File: src/rtl/mem_stage_module.sv
// mem_stage_module: MEM pipeline stage with a single-outstanding data-memory
// handshake (IDLE -> ACCESS -> DONE) and the MEM/WB pipeline register.
// Optional feature macro: MEM_TIMEOUT_EN. When it is defined, an access that
// sees no mem_ready for TIMEOUT_CYCLES cycles is aborted with 32'hDEADBEEF and
// the sticky mem_err flag is set. When it is undefined, ACCESS waits forever.
module mem_stage_module #(
  parameter int ADDR_OFFSET    = 1024,
  parameter int TIMEOUT_CYCLES = 15
) (
  input  logic        clk,
  input  logic        rst,
  input  logic        wb_en_in,
  input  logic        mem_r_en_in,
  input  logic        mem_w_en_in,
  input  logic [31:0] alu_res_in,
  input  logic [31:0] val_Rm_in,
  input  logic [3:0]  dest_in,
  output logic        mem_req,
  output logic        mem_we,
  output logic [31:0] mem_addr,
  output logic [31:0] mem_wdata,
  input  logic [31:0] mem_rdata,
  input  logic        mem_ready,
  output logic        freeze_out,
  output logic        wb_en_out,
  output logic        mem_r_en_out,
  output logic [31:0] alu_res_out,
  output logic [31:0] mem_data_out,
  output logic [3:0]  dest_out,
  output logic [31:0] MEM_wb_value,
  output logic        wb_en_hazard,
  output logic [3:0]  dest_hazard,
  output logic        mem_err
);

  typedef enum logic [1:0] {IDLE, ACCESS, DONE} state_t;

  state_t      state;
  logic [31:0] rd_latch;
  logic [31:0] off_addr;
  logic [31:0] load_data;
  logic        access;
  logic        freeze;
  logic        tmo_hit;

  assign access   = mem_r_en_in | mem_w_en_in;
  assign off_addr = alu_res_in - 32'(ADDR_OFFSET);
  assign mem_addr = {2'b00, off_addr[31:2]};

  // Gating with rst drops the request and the stall the instant reset is
  // asserted, rather than waiting for the async state reset to propagate.
  assign freeze     = rst & (((state == IDLE) & access) | (state == ACCESS));
  assign freeze_out = freeze;
  assign mem_req    = freeze;
  assign mem_we     = freeze & mem_w_en_in;
  assign mem_wdata  = val_Rm_in;

  assign MEM_wb_value = alu_res_in;
  assign wb_en_hazard = wb_en_in;
  assign dest_hazard  = dest_in;

  // A store (including read+write, where the write wins) returns no data.
  assign load_data = ((state == DONE) && mem_r_en_in && !mem_w_en_in) ? rd_latch : 32'h0;

`ifdef MEM_TIMEOUT_EN
  localparam int CNT_W = (TIMEOUT_CYCLES < 2) ? 1 : $clog2(TIMEOUT_CYCLES);
  localparam logic [CNT_W-1:0] CNT_LAST = CNT_W'(TIMEOUT_CYCLES - 1);

  logic [CNT_W-1:0] tmo_cnt;

  assign tmo_hit = (state == ACCESS) && !mem_ready && (tmo_cnt == CNT_LAST);

  // Count consecutive not-ready ACCESS cycles; the error flag is sticky until reset.
  always_ff @(posedge clk or negedge rst) begin
    if (!rst) begin
      tmo_cnt <= '0;
      mem_err <= 1'b0;
    end else if ((state == ACCESS) && !mem_ready) begin
      if (tmo_hit) begin
        tmo_cnt <= '0;
        mem_err <= 1'b1;
      end else begin
        tmo_cnt <= tmo_cnt + 1'b1;
      end
    end else begin
      tmo_cnt <= '0;
    end
  end
`else
  assign tmo_hit = 1'b0;
  assign mem_err = 1'b0;
`endif

  // Access sequencer: one request per instruction, DONE is a one-cycle release slot.
  always_ff @(posedge clk or negedge rst) begin
    if (!rst) begin
      state    <= IDLE;
      rd_latch <= 32'h0;
    end else begin
      case (state)
        IDLE: begin
          if (access) state <= ACCESS;
        end
        ACCESS: begin
          if (mem_ready) begin
            rd_latch <= mem_rdata;
            state    <= DONE;
          end else if (tmo_hit) begin
            rd_latch <= 32'hDEADBEEF;
            state    <= DONE;
          end
        end
        DONE:    state <= IDLE;
        default: state <= IDLE;
      endcase
    end
  end

  // MEM/WB register: advances whenever the pipeline is not frozen.
  always_ff @(posedge clk or negedge rst) begin
    if (!rst) begin
      wb_en_out    <= 1'b0;
      mem_r_en_out <= 1'b0;
      alu_res_out  <= 32'h0;
      mem_data_out <= 32'h0;
      dest_out     <= 4'h0;
    end else if (!freeze) begin
      wb_en_out    <= wb_en_in;
      mem_r_en_out <= mem_r_en_in;
      alu_res_out  <= alu_res_in;
      mem_data_out <= load_data;
      dest_out     <= dest_in;
    end
  end

endmodule

File: config.mk
export PLATFORM = asap7
export DESIGN_NAME = mem_stage_module
export DESIGN_NICKNAME = d
export VERILOG_FILES = /design/src/rtl/mem_stage_module.sv
export SDC_FILE = /design/constraint.sdc
export NUM_CORES = 1
export LEC_CHECK = 0
export BUFFER_PORTS_ARGS = -buffer_cell BUFx2_ASAP7_75t_R
export CORE_ASPECT_RATIO = 0.5
export CORE_MARGIN = 1
export CORE_UTILIZATION = 36
export CORNER = BC
export DETAILED_ROUTE_END_ITERATION = 8
export HOLD_SLACK_MARGIN = 3.0
export PLACE_DENSITY = 0.67
export SETUP_SLACK_MARGIN = 50.0
export SLEW_MARGIN = 10
export SYNTH_ARGS = -nofsm -noshare
export SYNTH_HDL_FRONTEND = slang
export SYNTH_SLANG_ARGS = --single-unit
File: constraint.sdc
# times in ps, capacitances in fF
create_clock -name clk -period 170 [get_ports clk]
set_input_delay 8.5 -clock clk [delete_from_list [all_inputs] [get_ports clk]]
set_output_delay 8.5 -clock clk [all_outputs]
set_load 1 [all_outputs]
; After elaboration in Yosys (flattened, before gate mapping)
; Index checks and enable logic that the tools add are counted.
[op_classes]
n_addsub = 1
n_reduce_logical = 6
eq_ne = 4
muxes = 5
n_bitwise = 5
[ops]
columns = op, n
row1 = 2-to-1 mux 32 bit, 2
row2 = subtractor 32 x 11 -> 32 bit (second input constant), 1
row3 = 2-to-1 mux 2 bit, 2
row4 = inequality test 2 bit (second input constant), 2
row5 = case mux 2 bit (2 select lines), 1
row6 = AND reduction 2 bit, 2
row7 = bitwise AND 1 bit, 3
row8 = equality test 2 x 1 -> 1 bit (second input constant), 1
row9 = equality test 2 bit (second input constant), 1
row10 = logical AND 1 bit, 2
row11 = logical NOT 2 bit, 1
row12 = OR 1 bit, 2
row13 = logical NOT 1 bit, 1
[word_totals]
inputBits = 106
reg_bits = 104
out_inout_bits = 175
word_cells = 28

; Logic depth before layout (Yosys ltp)
; Gate-level depths: netlist of the first run.
[logic_depth]
word_depth = 5
mapped_depth = 7
ltp_nobuf = 4

; Worst setup path before layout of the first run
; OpenSTA, ideal clock, no wires.
[synth_timing]
path_kind = register to output
startpoint = register state[1]
endpoint = output mem_req
arrival_ps = 188.9
path_buffers = 4
slack_ps = -27.4
t_required_ps = 161.5
stages_incl_launch_ff = 8
cell_sequence = DFFASRHQNx1 -> NAND2x1 -> AO21x1 -> BUFx2 -> BUFx2 -> BUFx2 -> INVx1 -> BUFx2
[synth_between]
elab_chain_cells = 4
elab_cells_between_ends = 5
classes_between = eq/ne: 1 / bitwise: 3 / reduce/logical: 1
[synth_rtl]
columns = element, line_no
row1 = from (decl), 38  ; state_t state;
row2 = from (signal assigned), 97  ; state <= IDLE;
row3 = from (signal assigned), 102  ; if (access) state <= ACCESS;
row4 = from (signal assigned), 107  ; state <= DONE;
row5 = logical NOT 2 bit, 52  ; assign freeze = rst & (((state == IDLE) & access) | (state == ACCESS));
row6 = bitwise AND 1 bit, 52
row7 = OR 1 bit *, 52
row8 = bitwise AND 1 bit *, 52
row9 = to (decl), 18  ; output logic mem_req,
; Every way passes the cells marked *; elsewhere a longest branch is shown, timed or not.

; Final worst setup path of the first run
[layout_timing]
startpoint = register state[1]
endpoint = register alu_res_out[22]
[layout_between]
elab_chain_cells = 4
elab_cells_between_ends = 5
classes_between = eq/ne: 1 / bitwise: 3 / reduce/logical: 1
[layout_rtl]
columns = element, line_no
row1 = logical NOT 2 bit, 52
row2 = bitwise AND 1 bit, 52
row3 = OR 1 bit *, 52
row4 = bitwise AND 1 bit *, 52
row5 = to (signal assigned), 130  ; alu_res_out <= alu_res_in;
row6 = to (decl), 27  ; output logic [31:0] alu_res_out,
; Marks and branches as above.
; A chain may end at the register's enable or synchronous reset.

==> results of run 1 <==
-- path summary, 6_finish.rpt --
kind                                                end  slack (ps)  cells past startpoint
min in group asynchronous      rd_latch[20]$_DFFE_PN0P_           8                      5
setup / recovery            alu_res_out[22]$_DFFE_PN0N_           2                      6
hold reg to reg            mem_data_out[16]$_DFFE_PN0N_          40                      1
hold / removal                  rd_latch[7]$_DFFE_PN0P_           5                      5
setup reg to reg            alu_res_out[22]$_DFFE_PN0N_           2                      6
max in group asynchronous  mem_data_out[30]$_DFFE_PN0N_          87                      6
-- critical path: stages (launching register included) --
cell	delay, ps
DFFASRHQNx1	47
NAND2x1	8
AO21x2	22
BUFx3	23
BUFx3	26
NOR2x1	10
AO21x1	12
-- layer usage --
metal,vias up,GRT usage [%]
M7,-,0
M3,523,18.45
M6,0,0.02256
M2,3577,17.74
M1,2628,-
M4,209,2.621
M5,2,4.331
-- flip-flops by register name (all words and copies together) (netlist names) --
register      flops
rd_latch         32
dest_out          4
mem_r_en_out      1
state             2
wb_en_out         1
alu_res_out      32
mem_data_out     32
-- report_power, final --
group	switching (mW)	leakage [nW]	total, mW	internal (mW)
clock	0.323	1.33	0.524	0.201
combinational	0.530	58.6	1.32	0.790
sequential	0.224	11.5	1.25	1.03
-- logic make-up after synthesis --
family	after synthesis	synth area share, %
simple gates	104	12.69
other cells	2	0.1186
flops	104	53.45
buf+inv	181	14.90
compound gates	113	16.19
xor+xnor	12	2.649
-- timing repair --
action / 4_1_cts / 5_1_grt
setup endpoints to repair: 194 / 194
gates cloned: 12 / 1
pin swaps: 31 / 14
hold buffers: 187 / 51
hold endpoints to repair: 175 / 47
setup buffers: 74 / 22
gates resized for setup: 151 / 37
-- cells in the final DEF, fill, tap and decap left out --
master        count
BUFx2           355
BUFx3           188
DFFASRHQNx1     104
TIEHIx1         104
AO21x1           74
INVx1            73
NOR2x1           41
NOR2x2           33
OAI22x1          32
BUFx6f           24
BUFx12f          14
BUFx4             9
OR3x1             7
XNOR2x2           7
OR4x1             6
NAND2x1           5
OR2x2             4
OAI21x1           4
XOR2x2            3
INVx3             3
TIELOx1           3
OR5x1             2
OR3x2             2
XNOR2x1           2
INVx5             2
AND3x4            2
BUFx8             2
BUFx4f            2
AO22x2            1
INVx2             1
NOR3x1            1
AO21x2            1
AND3x1            1
OR4x2             1
OA211x2           1
INVx4             1
CKINVDCx5p33      1
-- stage by stage --
step / utilization, % / worst slack (ps) / area, um^2 / cells
floorplan: - / 19.14 / 80.83 / 621
global placement: 45.64 / 5.243 / 92.07 / 827
detailed placement: 45.64 / 5.819 / 92.07 / 827
CTS: 59.24 / 1.365 / 119.5 / 1116
global route: 62.89 / -3.046 / 126.9 / 1190
finish: 62.89 / 1.578 / 126.9 / 1190
-- area by class of cell --
type | instances | area share, %
repair buffers | 583 | 39.19
flip-flops and latches | 104 | 31.07
multi-input cells | 230 | 20.13
tie cells | 107 | 3.688
inverters | 76 | 2.700
well taps | 74 | 1.701
clock buffers | 11 | 0.9997
clock inverters | 5 | 0.5171
==> Implementation_results.wiki, run 1 <==
{| class="wikitable"
! Metric !! Value
|-
| Total of flip-flops plus latches after synthesis || 104
|-
| Hold WC Path Type || primary input to flop
|-
| Root buffer cell || BUFx4
|-
| Final Slew Violations || 0
|-
| First-pass GRT wire length || 3116 um
|-
| Skew-Pair Late Insertion Delay || 51 ps
|-
| Number of global-route vias before repair || 6513
|-
| Fill cells || 919
|-
| Starting density of the core || 36.56%
|-
| Overall track demand over capacity in global routing || 8.797%
|-
| Sequential cell area || 39.42 um^2
|-
| Number of detailed-routing iterations run before antenna repair || 3
|-
| Unrepaired setup endpoints after global routing || yes
|-
| Share of the synthesized area in the top cell type || 53.45%
|-
| Final critical-path required period || 168.4 ps
|-
| Core box area || 201.8 um^2
|-
| Critical Path Start Type || flop
|-
| Maximum root-to-sink buffer count || 2
|-
| Synthesized instance count || 516
|-
| Kind of capture point of the worst setup path || flop
|-
| Area enclosed by the die boundary || 269.6 um^2
|-
| Largest area contributor in the synthesized netlist || DFFASRHQNx1
|-
| Routed vias/inst || 5.831
|-
| Sink count of the clock tree || 104
|-
| Proportion of layout cells with a drive suffix above 1 || 58.87%
|-
| Routed wirelength normalized by instance count || 1.729 um
|-
| Most area-consuming cells after synthesis || DFFASRHQNx1 (53%), BUFx2 (10%), AO21x1 (8.9%)
|-
| Max-Cap Viols || 0
|-
| Startpoint of the most critical setup path || state[1]$_DFFE_PN0P_
|-
| Worst Setup Path Type || flop to flop
|-
| Total number of nets in the final design || 1217
|-
| M4 WL post-DR || 172 um
|-
| Post-synth top flop || DFFASRHQNx1
|-
| Total grt overflow || 0
|-
| Number of buffers added on ports || 213
|-
| H-tree levels || 3
|-
| HP Start || mem_rdata[7]
|-
| Leak pwr || 71.43 nW
|-
| Async SR Flop Fraction || 100.0%
|-
| P&R area growth vs syn || 72.03%
|-
| Number of distinct standard cells referenced by the synthesized netlist || 23
|-
| Die outline width || 22.24 um
|-
| Result of the run || finished clean
|-
| TritonCTS clock tree || done
|-
| Total wirelength of the detailed-routed design || 2057 um
|-
| Half-perimeter wire length of the detailed placement result || 1216 um
|-
| Worst hold slack || 4.700 ps
|-
| I/O pin count || 281
|-
| Max Fclk || 5.937 GHz
|-
| Warning count from the yosys run || 1
|-
| Initial drt markers || 120
|-
| Peak fanout along the critical path || 8
|-
| P per Cell Area || 24390 mW/mm^2
|-
| Share of the yosys chip area belonging to registers || 53.45%
|-
| Detailed-routed wire length on M3 || 1062 um
|-
| Syn Area/Cell || 0.1429 um^2
|-
| Maximum number of pins on one net before global-route repair || 80
|-
| Setup TNS || 0 ps
|-
| Worst EP arrival || 205 ps
|-
| Most common library cells after synthesis || BUFx2 (104), DFFASRHQNx1 (104), INVx1 (76)
|-
| Overall via count from detail_route || 6939
|-
| Footprint of the multi-input gates || 25.54 um^2
|-
| Routed length on M2 || 656 um
|-
| Register clock-pin slew on the reported worst setup and hold paths || 25 ps
|-
| Number of endpoints with negative hold slack in the final report || 0
|-
| Synth Cell Area || 73.76 um^2
|-
| Y dimension of the die || 12.12 um
|-
| Number of buffers created by CTS || 9
|-
| Tcrit/Tclk final || 99.07%
|-
| Relative slew slack || 44.02%
|-
| Transition time at the pin with the least slew margin || 179.1 ps
|-
| Number of remaining DRC errors || 0
|-
| Core Rows || 37
|-
| Source of the worst register-to-register timing path || state[1]$_DFFE_PN0P_
|-
| Worst IR drop on VDD || 7.573 mV
|-
| Required arrival time at the worst endpoint || 207 ps
|-
| Post-layout power || 3.095 mW
|-
| Ant diodes || 0
|-
| Placer congestion estimate || 0.5460
|-
| Number of nets with antenna violations after detailed routing || 0
|-
| Maximum clock skew at final layout || 3.502 ps
|-
| Setup-failing EPs final || 0
|}
No activity file was read; power rests on OpenSTA's default activity.
==> run 2, diff against run 1 <==
Settings changed: CELL_PAD_IN_SITES_DETAIL_PLACEMENT set to 1, CELL_PAD_IN_SITES_GLOBAL_PLACEMENT set to 2, CORE_UTILIZATION 36 to 26, PLACE_DENSITY 0.67 to unset, PLACE_DENSITY_LB_ADDON set to 0.1.
==> Implementation_results.wiki, run 2 (same netlist as run 1, synthesis figures left out) <==
{| class="wikitable"
! Metric !! Value
|-
| Most used cells in the layout excluding fill and tap cells || BUFx2 (307), BUFx3 (191), DFFASRHQNx1 (104), TIEHIx1 (104)
|-
| Peak fanout along the critical path || 7
|-
| Overall via count from detail_route || 6724
|-
| Violations in the final reports || setup timing
|-
| Non-filler instance count after layout || 1169
|-
| Area enclosed by the die boundary || 359.1 um^2
|-
| Half-perimeter wire length of the detailed placement result || 1411 um
|-
| Worst reg-to-reg setup slack || -5 ps
|-
| P&R area growth vs syn || 75.53%
|-
| Number of buffers created by CTS || 9
|-
| Register clock-pin slew on the reported worst setup and hold paths || 15 ps
|-
| Most common library cell in the layout ignoring fill and taps || BUFx2
|-
| Number of remaining DRC errors || 0
|-
| Starting density of the core || 26.74%
|-
| Relative slew slack || 40.21%
|-
| Net switching share of the total power || 34.22%
|-
| Core box area || 275.9 um^2
|-
| Worst EP arrival || 204 ps
|-
| Sequential cell fraction of total power || 37.1%
|-
| Number of nets with antenna violations after detailed routing || 0
|-
| Maximum number of pins on one net before global-route repair || 105
|-
| Ant diodes || 0
|-
| Worst hold path cell count || 4
|-
| First-pass GRT wire length || 3514 um
|-
| Tcrit/Tclk final || 102.7%
|-
| Clock group share of total power || 20.3%
|-
| Number of buffers added on ports || 213
|-
| Setup-failing EPs final || 18
|-
| Die outline width || 25.82 um
|-
| Routed vias/inst || 5.752
|-
| Internal power summed over all cells || 2.225 mW
|-
| Kind of capture point of the worst setup path || flop
|-
| Final critical-path required period || 174.7 ps
|-
| Core Rows || 43
|-
| Number of detailed-routing iterations run before antenna repair || 4
|-
| Sink count of the clock tree || 104
|-
| Total number of nets in the final design || 1184
|-
| Initial drt markers || 147
|-
| Instance count after placement with tap cells included || 848
|-
| Overall track demand over capacity in global routing || 7.835%
|-
| Fill cells || 1916
|-
| Leak pwr || 74.64 nW
|-
| Y dimension of the die || 13.91 um
|-
| Combinational cell fraction of total power || 42.6%
|-
| Crit path setup slack, layout || -4.653 ps
|-
| Net Sw Power || 1.157 mW
|-
| Maximum clock skew at final layout || 3.176 ps
|-
| Final Slew Violations || 0
|-
| Number of endpoints with negative hold slack in the final report || 0
|-
| Max Fclk || 5.726 GHz
|-
| Critical Path Start Type || flop
|-
| Routed wirelength normalized by instance count || 1.972 um
|-
| Skew-Pair Late Insertion Delay || 44 ps
|-
| Required arrival time at the worst endpoint || 200 ps
|-
| P per Cell Area || 26120 mW/mm^2
|-
| Proportion of layout cells with a drive suffix above 1 || 60.85%
|-
| Unrepaired setup endpoints after global routing || yes
|-
| Result of the run || finished, violations left
|-
| Transition time at the pin with the least slew margin || 191.3 ps
|-
| Registers with the most flip-flops || alu_res_out: 32 flops, mem_data_out: 32 flops, rd_latch: 32 flops
|-
| Number of global-route vias before repair || 6751
|-
| Worst Setup Path Type || flop to flop
|-
| I/O pin count || 281
|-
| Max-Cap Viols || 0
|-
| Worst IR drop on VDD || 10.05 mV
|-
| Maximum root-to-sink buffer count || 2
|-
| Total wirelength of the detailed-routed design || 2305 um
|-
| Worst-case reg-to-reg path depth || 6
|-
| Root buffer cell || BUFx8
|-
| Total grt overflow || 0
|-
| DP Worst Slack || -12.80 ps
|-
| H-tree levels || 3
|-
| Worst hold slack || 5.895 ps
|-
| Placer congestion estimate || 0.5167
|-
| Hold WC Path Type || primary input to flop
|-
| TritonCTS clock tree || done
|}
## run 2: cell type report
type	count	area (um^2)	share of cell area (%)
timing repair buffer	550	49.30	38.07
sequential	104	39.42	30.45
multi-input combinational	230	27.64	21.35
tie	107	4.680	3.615
inverter	76	3.412	2.635
tap	86	2.508	1.937
clock buffer	12	2.100	1.622
clock inverter	4	0.4082	0.3153
## run 2: what timing repair did
item / 4_1_cts / 5_1_grt
hold endpoints to repair: 107 / 3
setup buffers: 65 / 31
hold buffers: 186 / 3
pin swaps: 37 / 35
endpoints found under the setup margin: 194 / 194
resized for setup: 211 / 46
cloned: 18 / 2
## run 2: per-stage QoR
step           area, um^2  total power, mW  setup TNS (ps)  utilization (%)
6_report            129.5            3.382          -51.45            46.93
5_1_grt             129.5            3.508          -252.6            46.93
4_1_cts             124.1            3.279          -47.56            44.99
3_5_place_dp        93.33            2.122          -69.44            33.83
3_3_place_gp        93.33            2.115          -66.13            33.83
2_1_floorplan       80.83            1.909               0                -
## run 2: metal layers
| layer | up-vias | GRT usage (%) | wire length, um |
|---|---|---|---|
| M3 | 307 | 16.06 | 1166 |
| M7 | - | 0 | 0 |
| M4 | 228 | 2.699 | 122 |
| M2 | 3617 | 16.02 | 850 |
| M5 | 10 | 3.560 | 164 |
| M6 | 0 | 0.08565 | 1 |
| M1 | 2562 | - | - |
## run 2: critical path, cell delays in order (launching register included)
cell and delay, ps:
DFFASRHQNx1 46, BUFx3 18, BUFx6f 12, OR4x2 39, BUFx3 18, BUFx6f 15, OAI22x1 11
## run 2: path summary, 6_finish.rpt
kind,startpoint,to
max in group asynchronous,rst,alu_res_out[11]$_DFFE_PN0N_
setup reg to reg,state[1]$_DFFE_PN0P_,mem_data_out[31]$_DFFE_PN0N_
hold reg to reg,rd_latch[31]$_DFFE_PN0P_,mem_data_out[31]$_DFFE_PN0N_
setup / recovery,state[1]$_DFFE_PN0P_,mem_data_out[31]$_DFFE_PN0N_
min in group asynchronous,rst,mem_data_out[21]$_DFFE_PN0N_
hold / removal,alu_res_in[17],alu_res_out[17]$_DFFE_PN0N_
## run 2: power groups by stage
stage,clock [mW],sequential [mW],combinational (mW)
6_report,0.687,1.25,1.44
5_1_grt,0.731,1.27,1.51
4_1_cts,0.705,1.25,1.33
3_5_place_dp,0,1.27,0.851
3_3_place_gp,0,1.27,0.848
2_1_floorplan,0,1.25,0.655
==> run 3, diff against run 2 <==
Settings changed: PLACE_DENSITY set to 0.82, PLACE_DENSITY_LB_ADDON 0.1 to unset.
==> Implementation_results.wiki, run 3 (same netlist as run 1, synthesis figures left out) <==
{| class="wikitable"
! Metric !! Value
|-
| Result of the run || finished, violations left
|-
| Violations in the final reports || setup timing
|-
| Transition time at the pin with the least slew margin || 191.7 ps
|-
| Sequential cell area || 39.42 um^2
|-
| M3 usage || 19.09%
|-
| Sequential cell fraction of total power || 37.4%
|-
| Maximum root-to-sink buffer count || 2
|-
| Number of remaining DRC errors || 0
|-
| Net switching share of the total power || 35.54%
|-
| Sink count of the clock tree || 104
|-
| Bufs and invs on worst path || 4
|-
| Number of buffers added on ports || 213
|-
| Setup-failing EPs final || 33
|-
| Core box area || 275.9 um^2
|-
| Crit path setup slack, layout || -5.790 ps
|-
| GRT M4 Usage || 2.517%
|-
| Number of endpoints with negative hold slack in the final report || 0
|-
| Total number of nets in the final design || 1183
|-
| Hold WC Path Type || primary input to flop
|-
| Final critical-path required period || 175.8 ps
|-
| Unrepaired setup endpoints after global routing || yes
|-
| Worst Setup Path Type || flop to flop
|-
| Leak pwr || 74.43 nW
|-
| Kind of cell adding the most delay to the critical path || buffers and inverters
|-
| Registers with the most flip-flops || alu_res_out: 32 flops, mem_data_out: 32 flops, rd_latch: 32 flops
|-
| Highest-utilization routing layer at the global route stage || M3
|-
| Routed wirelength normalized by instance count || 2.182 um
|-
| Number of buffers created by CTS || 9
|-
| Relative slew slack || 40.09%
|-
| Final standard cell utilization of the core || 46.89%
|-
| GR Util M2 || 15.53%
|-
| P&R area growth vs syn || 75.37%
|-
| Critical Path Start Type || flop
|-
| Total wirelength of the detailed-routed design || 2549 um
|-
| Number of nets with antenna violations after detailed routing || 0
|-
| Starting density of the core || 26.74%
|-
| Maximum clock skew at final layout || 3.696 ps
|-
| P per Cell Area || 26110 mW/mm^2
|-
| Max Fclk || 5.689 GHz
|-
| Placer congestion estimate || 0.5497
|-
| Worst hold slack || 5.741 ps
|-
| Most used cells in the layout excluding fill and tap cells || BUFx2 (304), BUFx3 (190), DFFASRHQNx1 (104), TIEHIx1 (104)
|-
| H-tree levels || 3
|-
| Internal power summed over all cells || 2.177 mW
|-
| Most prevalent standard cell on the critical path || BUFx6f
|-
| Maximum number of pins on one net before global-route repair || 105
|-
| Required arrival time at the worst endpoint || 199 ps
|-
| Max-Cap Viols || 0
|-
| Worst IR drop on VDD || 8.562 mV
|-
| Most common library cell in the layout ignoring fill and taps || BUFx2
|-
| Y dimension of the die || 13.91 um
|-
| Post-layout power || 3.378 mW
|-
| Peak fanout along the critical path || 6
|-
| I/O pin count || 281
|-
| Kind of capture point of the worst setup path || flop
|-
| First-pass GRT wire length || 3822 um
|-
| Combinational cell fraction of total power || 42.3%
|-
| Clock group share of total power || 20.3%
|-
| Die outline width || 25.82 um
|-
| Ant diodes || 0
|-
| Ordered cell list for the critical path || BUFx3, BUFx6f, OR4x2, BUFx6f, BUFx6f, OAI22x1
|-
| Footprint of the multi-input gates || 27.50 um^2
|-
| Proportion of layout cells with a drive suffix above 1 || 60.91%
|-
| Number of global-route vias before repair || 7101
|-
| Final Slew Violations || 0
|-
| Overall via count from detail_route || 7024
|-
| Total grt overflow || 0
|-
| Fill cells || 1795
|-
| Slowest library cell on the worst path || DFFASRHQNx1
|-
| Initial drt markers || 93
|-
| Worst EP arrival || 204 ps
|-
| Overall track demand over capacity in global routing || 8.475%
|-
| Core Rows || 43
|-
| Half-perimeter wire length of the detailed placement result || 1449 um
|-
| Skew-Pair Late Insertion Delay || 45 ps
|-
| TritonCTS clock tree || done
|-
| Routed vias/inst || 6.014
|-
| Register clock-pin slew on the reported worst setup and hold paths || 18 ps
|-
| Net Sw Power || 1.200 mW
|-
| Area enclosed by the die boundary || 359.1 um^2
|-
| Number of detailed-routing iterations run before antenna repair || 3
|-
| Slowest cell delay on critical path || 47 ps
|-
| Root buffer cell || BUFx8
|-
| Tcrit/Tclk final || 103.4%
|}
## run 3: cell count changes in the layout (fill, tap and decap cells not counted), moves of 2 or more
cell	delta
BUFx4	+2
BUFx8	-3
BUFx6f	+7
INVx5	-3
BUFx2	-3
BUFx12f	-6
INVx4	+2
## run 3: power by group through the flow
| stage | sequential, mW | clock, mW | combinational [mW] |
|---|---|---|---|
| 2_1_floorplan | 1.25 | 0 | 0.655 |
| 3_3_place_gp | 1.27 | 0 | 0.841 |
| 3_5_place_dp | 1.27 | 0 | 0.851 |
| 4_1_cts | 1.26 | 0.702 | 1.35 |
| 5_1_grt | 1.28 | 0.726 | 1.48 |
| 6_report | 1.26 | 0.687 | 1.43 |
## run 3: cell type report
type                       count  share of cell area (%)
inverter                      76                   2.638
clock buffer                  10                   1.398
sequential                   104                   30.48
tie                          107                   3.618
multi-input combinational    229                   21.26
clock inverter                 6                  0.9806
tap                           86                   1.939
timing repair buffer         550                   37.69
## run 3: path summary, 6_finish.rpt
| kind | from | to | slack [ps] | depth (start not counted) |
|---|---|---|---|---|
| max | state[1]$_DFFE_PN0P_ | mem_data_out[26]$_DFFE_PN0N_ | -6 | 6 |
| min | alu_res_in[31] | alu_res_out[31]$_DFFE_PN0N_ | 6 | 4 |
| max reg2reg | state[1]$_DFFE_PN0P_ | mem_data_out[26]$_DFFE_PN0N_ | -6 | 6 |
| min reg2reg | rd_latch[6]$_DFFE_PN0P_ | mem_data_out[6]$_DFFE_PN0N_ | 41 | 1 |
| max in group asynchronous | rst | rd_latch[0]$_DFFE_PN0P_ | 104 | 3 |
| min in group asynchronous | rst | alu_res_out[27]$_DFFE_PN0N_ | 8 | 3 |
## run 3: stage by stage
stage          setup slack [ps]  area (um^2)  TNS [ps]  cells
5_1_grt                  -9.620        129.4    -283.4   1168
2_1_floorplan             19.14        80.83         0    621
6_report                 -5.790        129.4    -87.47   1168
3_3_place_gp             -12.95        93.15    -78.92    846
4_1_cts                  -6.731        125.9    -12.52   1141
3_5_place_dp             -14.89        93.15    -96.50    846
## run 3: tightest hold or removal path: stages
cell    delay [ps]
BUFx2           10
BUFx2           15
BUFx2           14
AO21x1          14
## run 3: timing repair
| action | CTS | global route |
|---|---|---|
| hold buffers | 183 | 3 |
| setup endpoints to repair | 194 | 193 |
| cloned | 16 | 1 |
| endpoints found under the hold margin | 71 | 13 |
| resized for setup | 219 | 27 |
| pin swaps | 27 | 26 |
| setup buffers | 80 | 23 |
## run 3: routing by layer
metal | up-vias | wire length [um]
M6 | 0 | 8
M5 | 20 | 190
M1 | 2558 | -
M4 | 231 | 134
M2 | 3843 | 836
M7 | - | 0
M3 | 372 | 1379
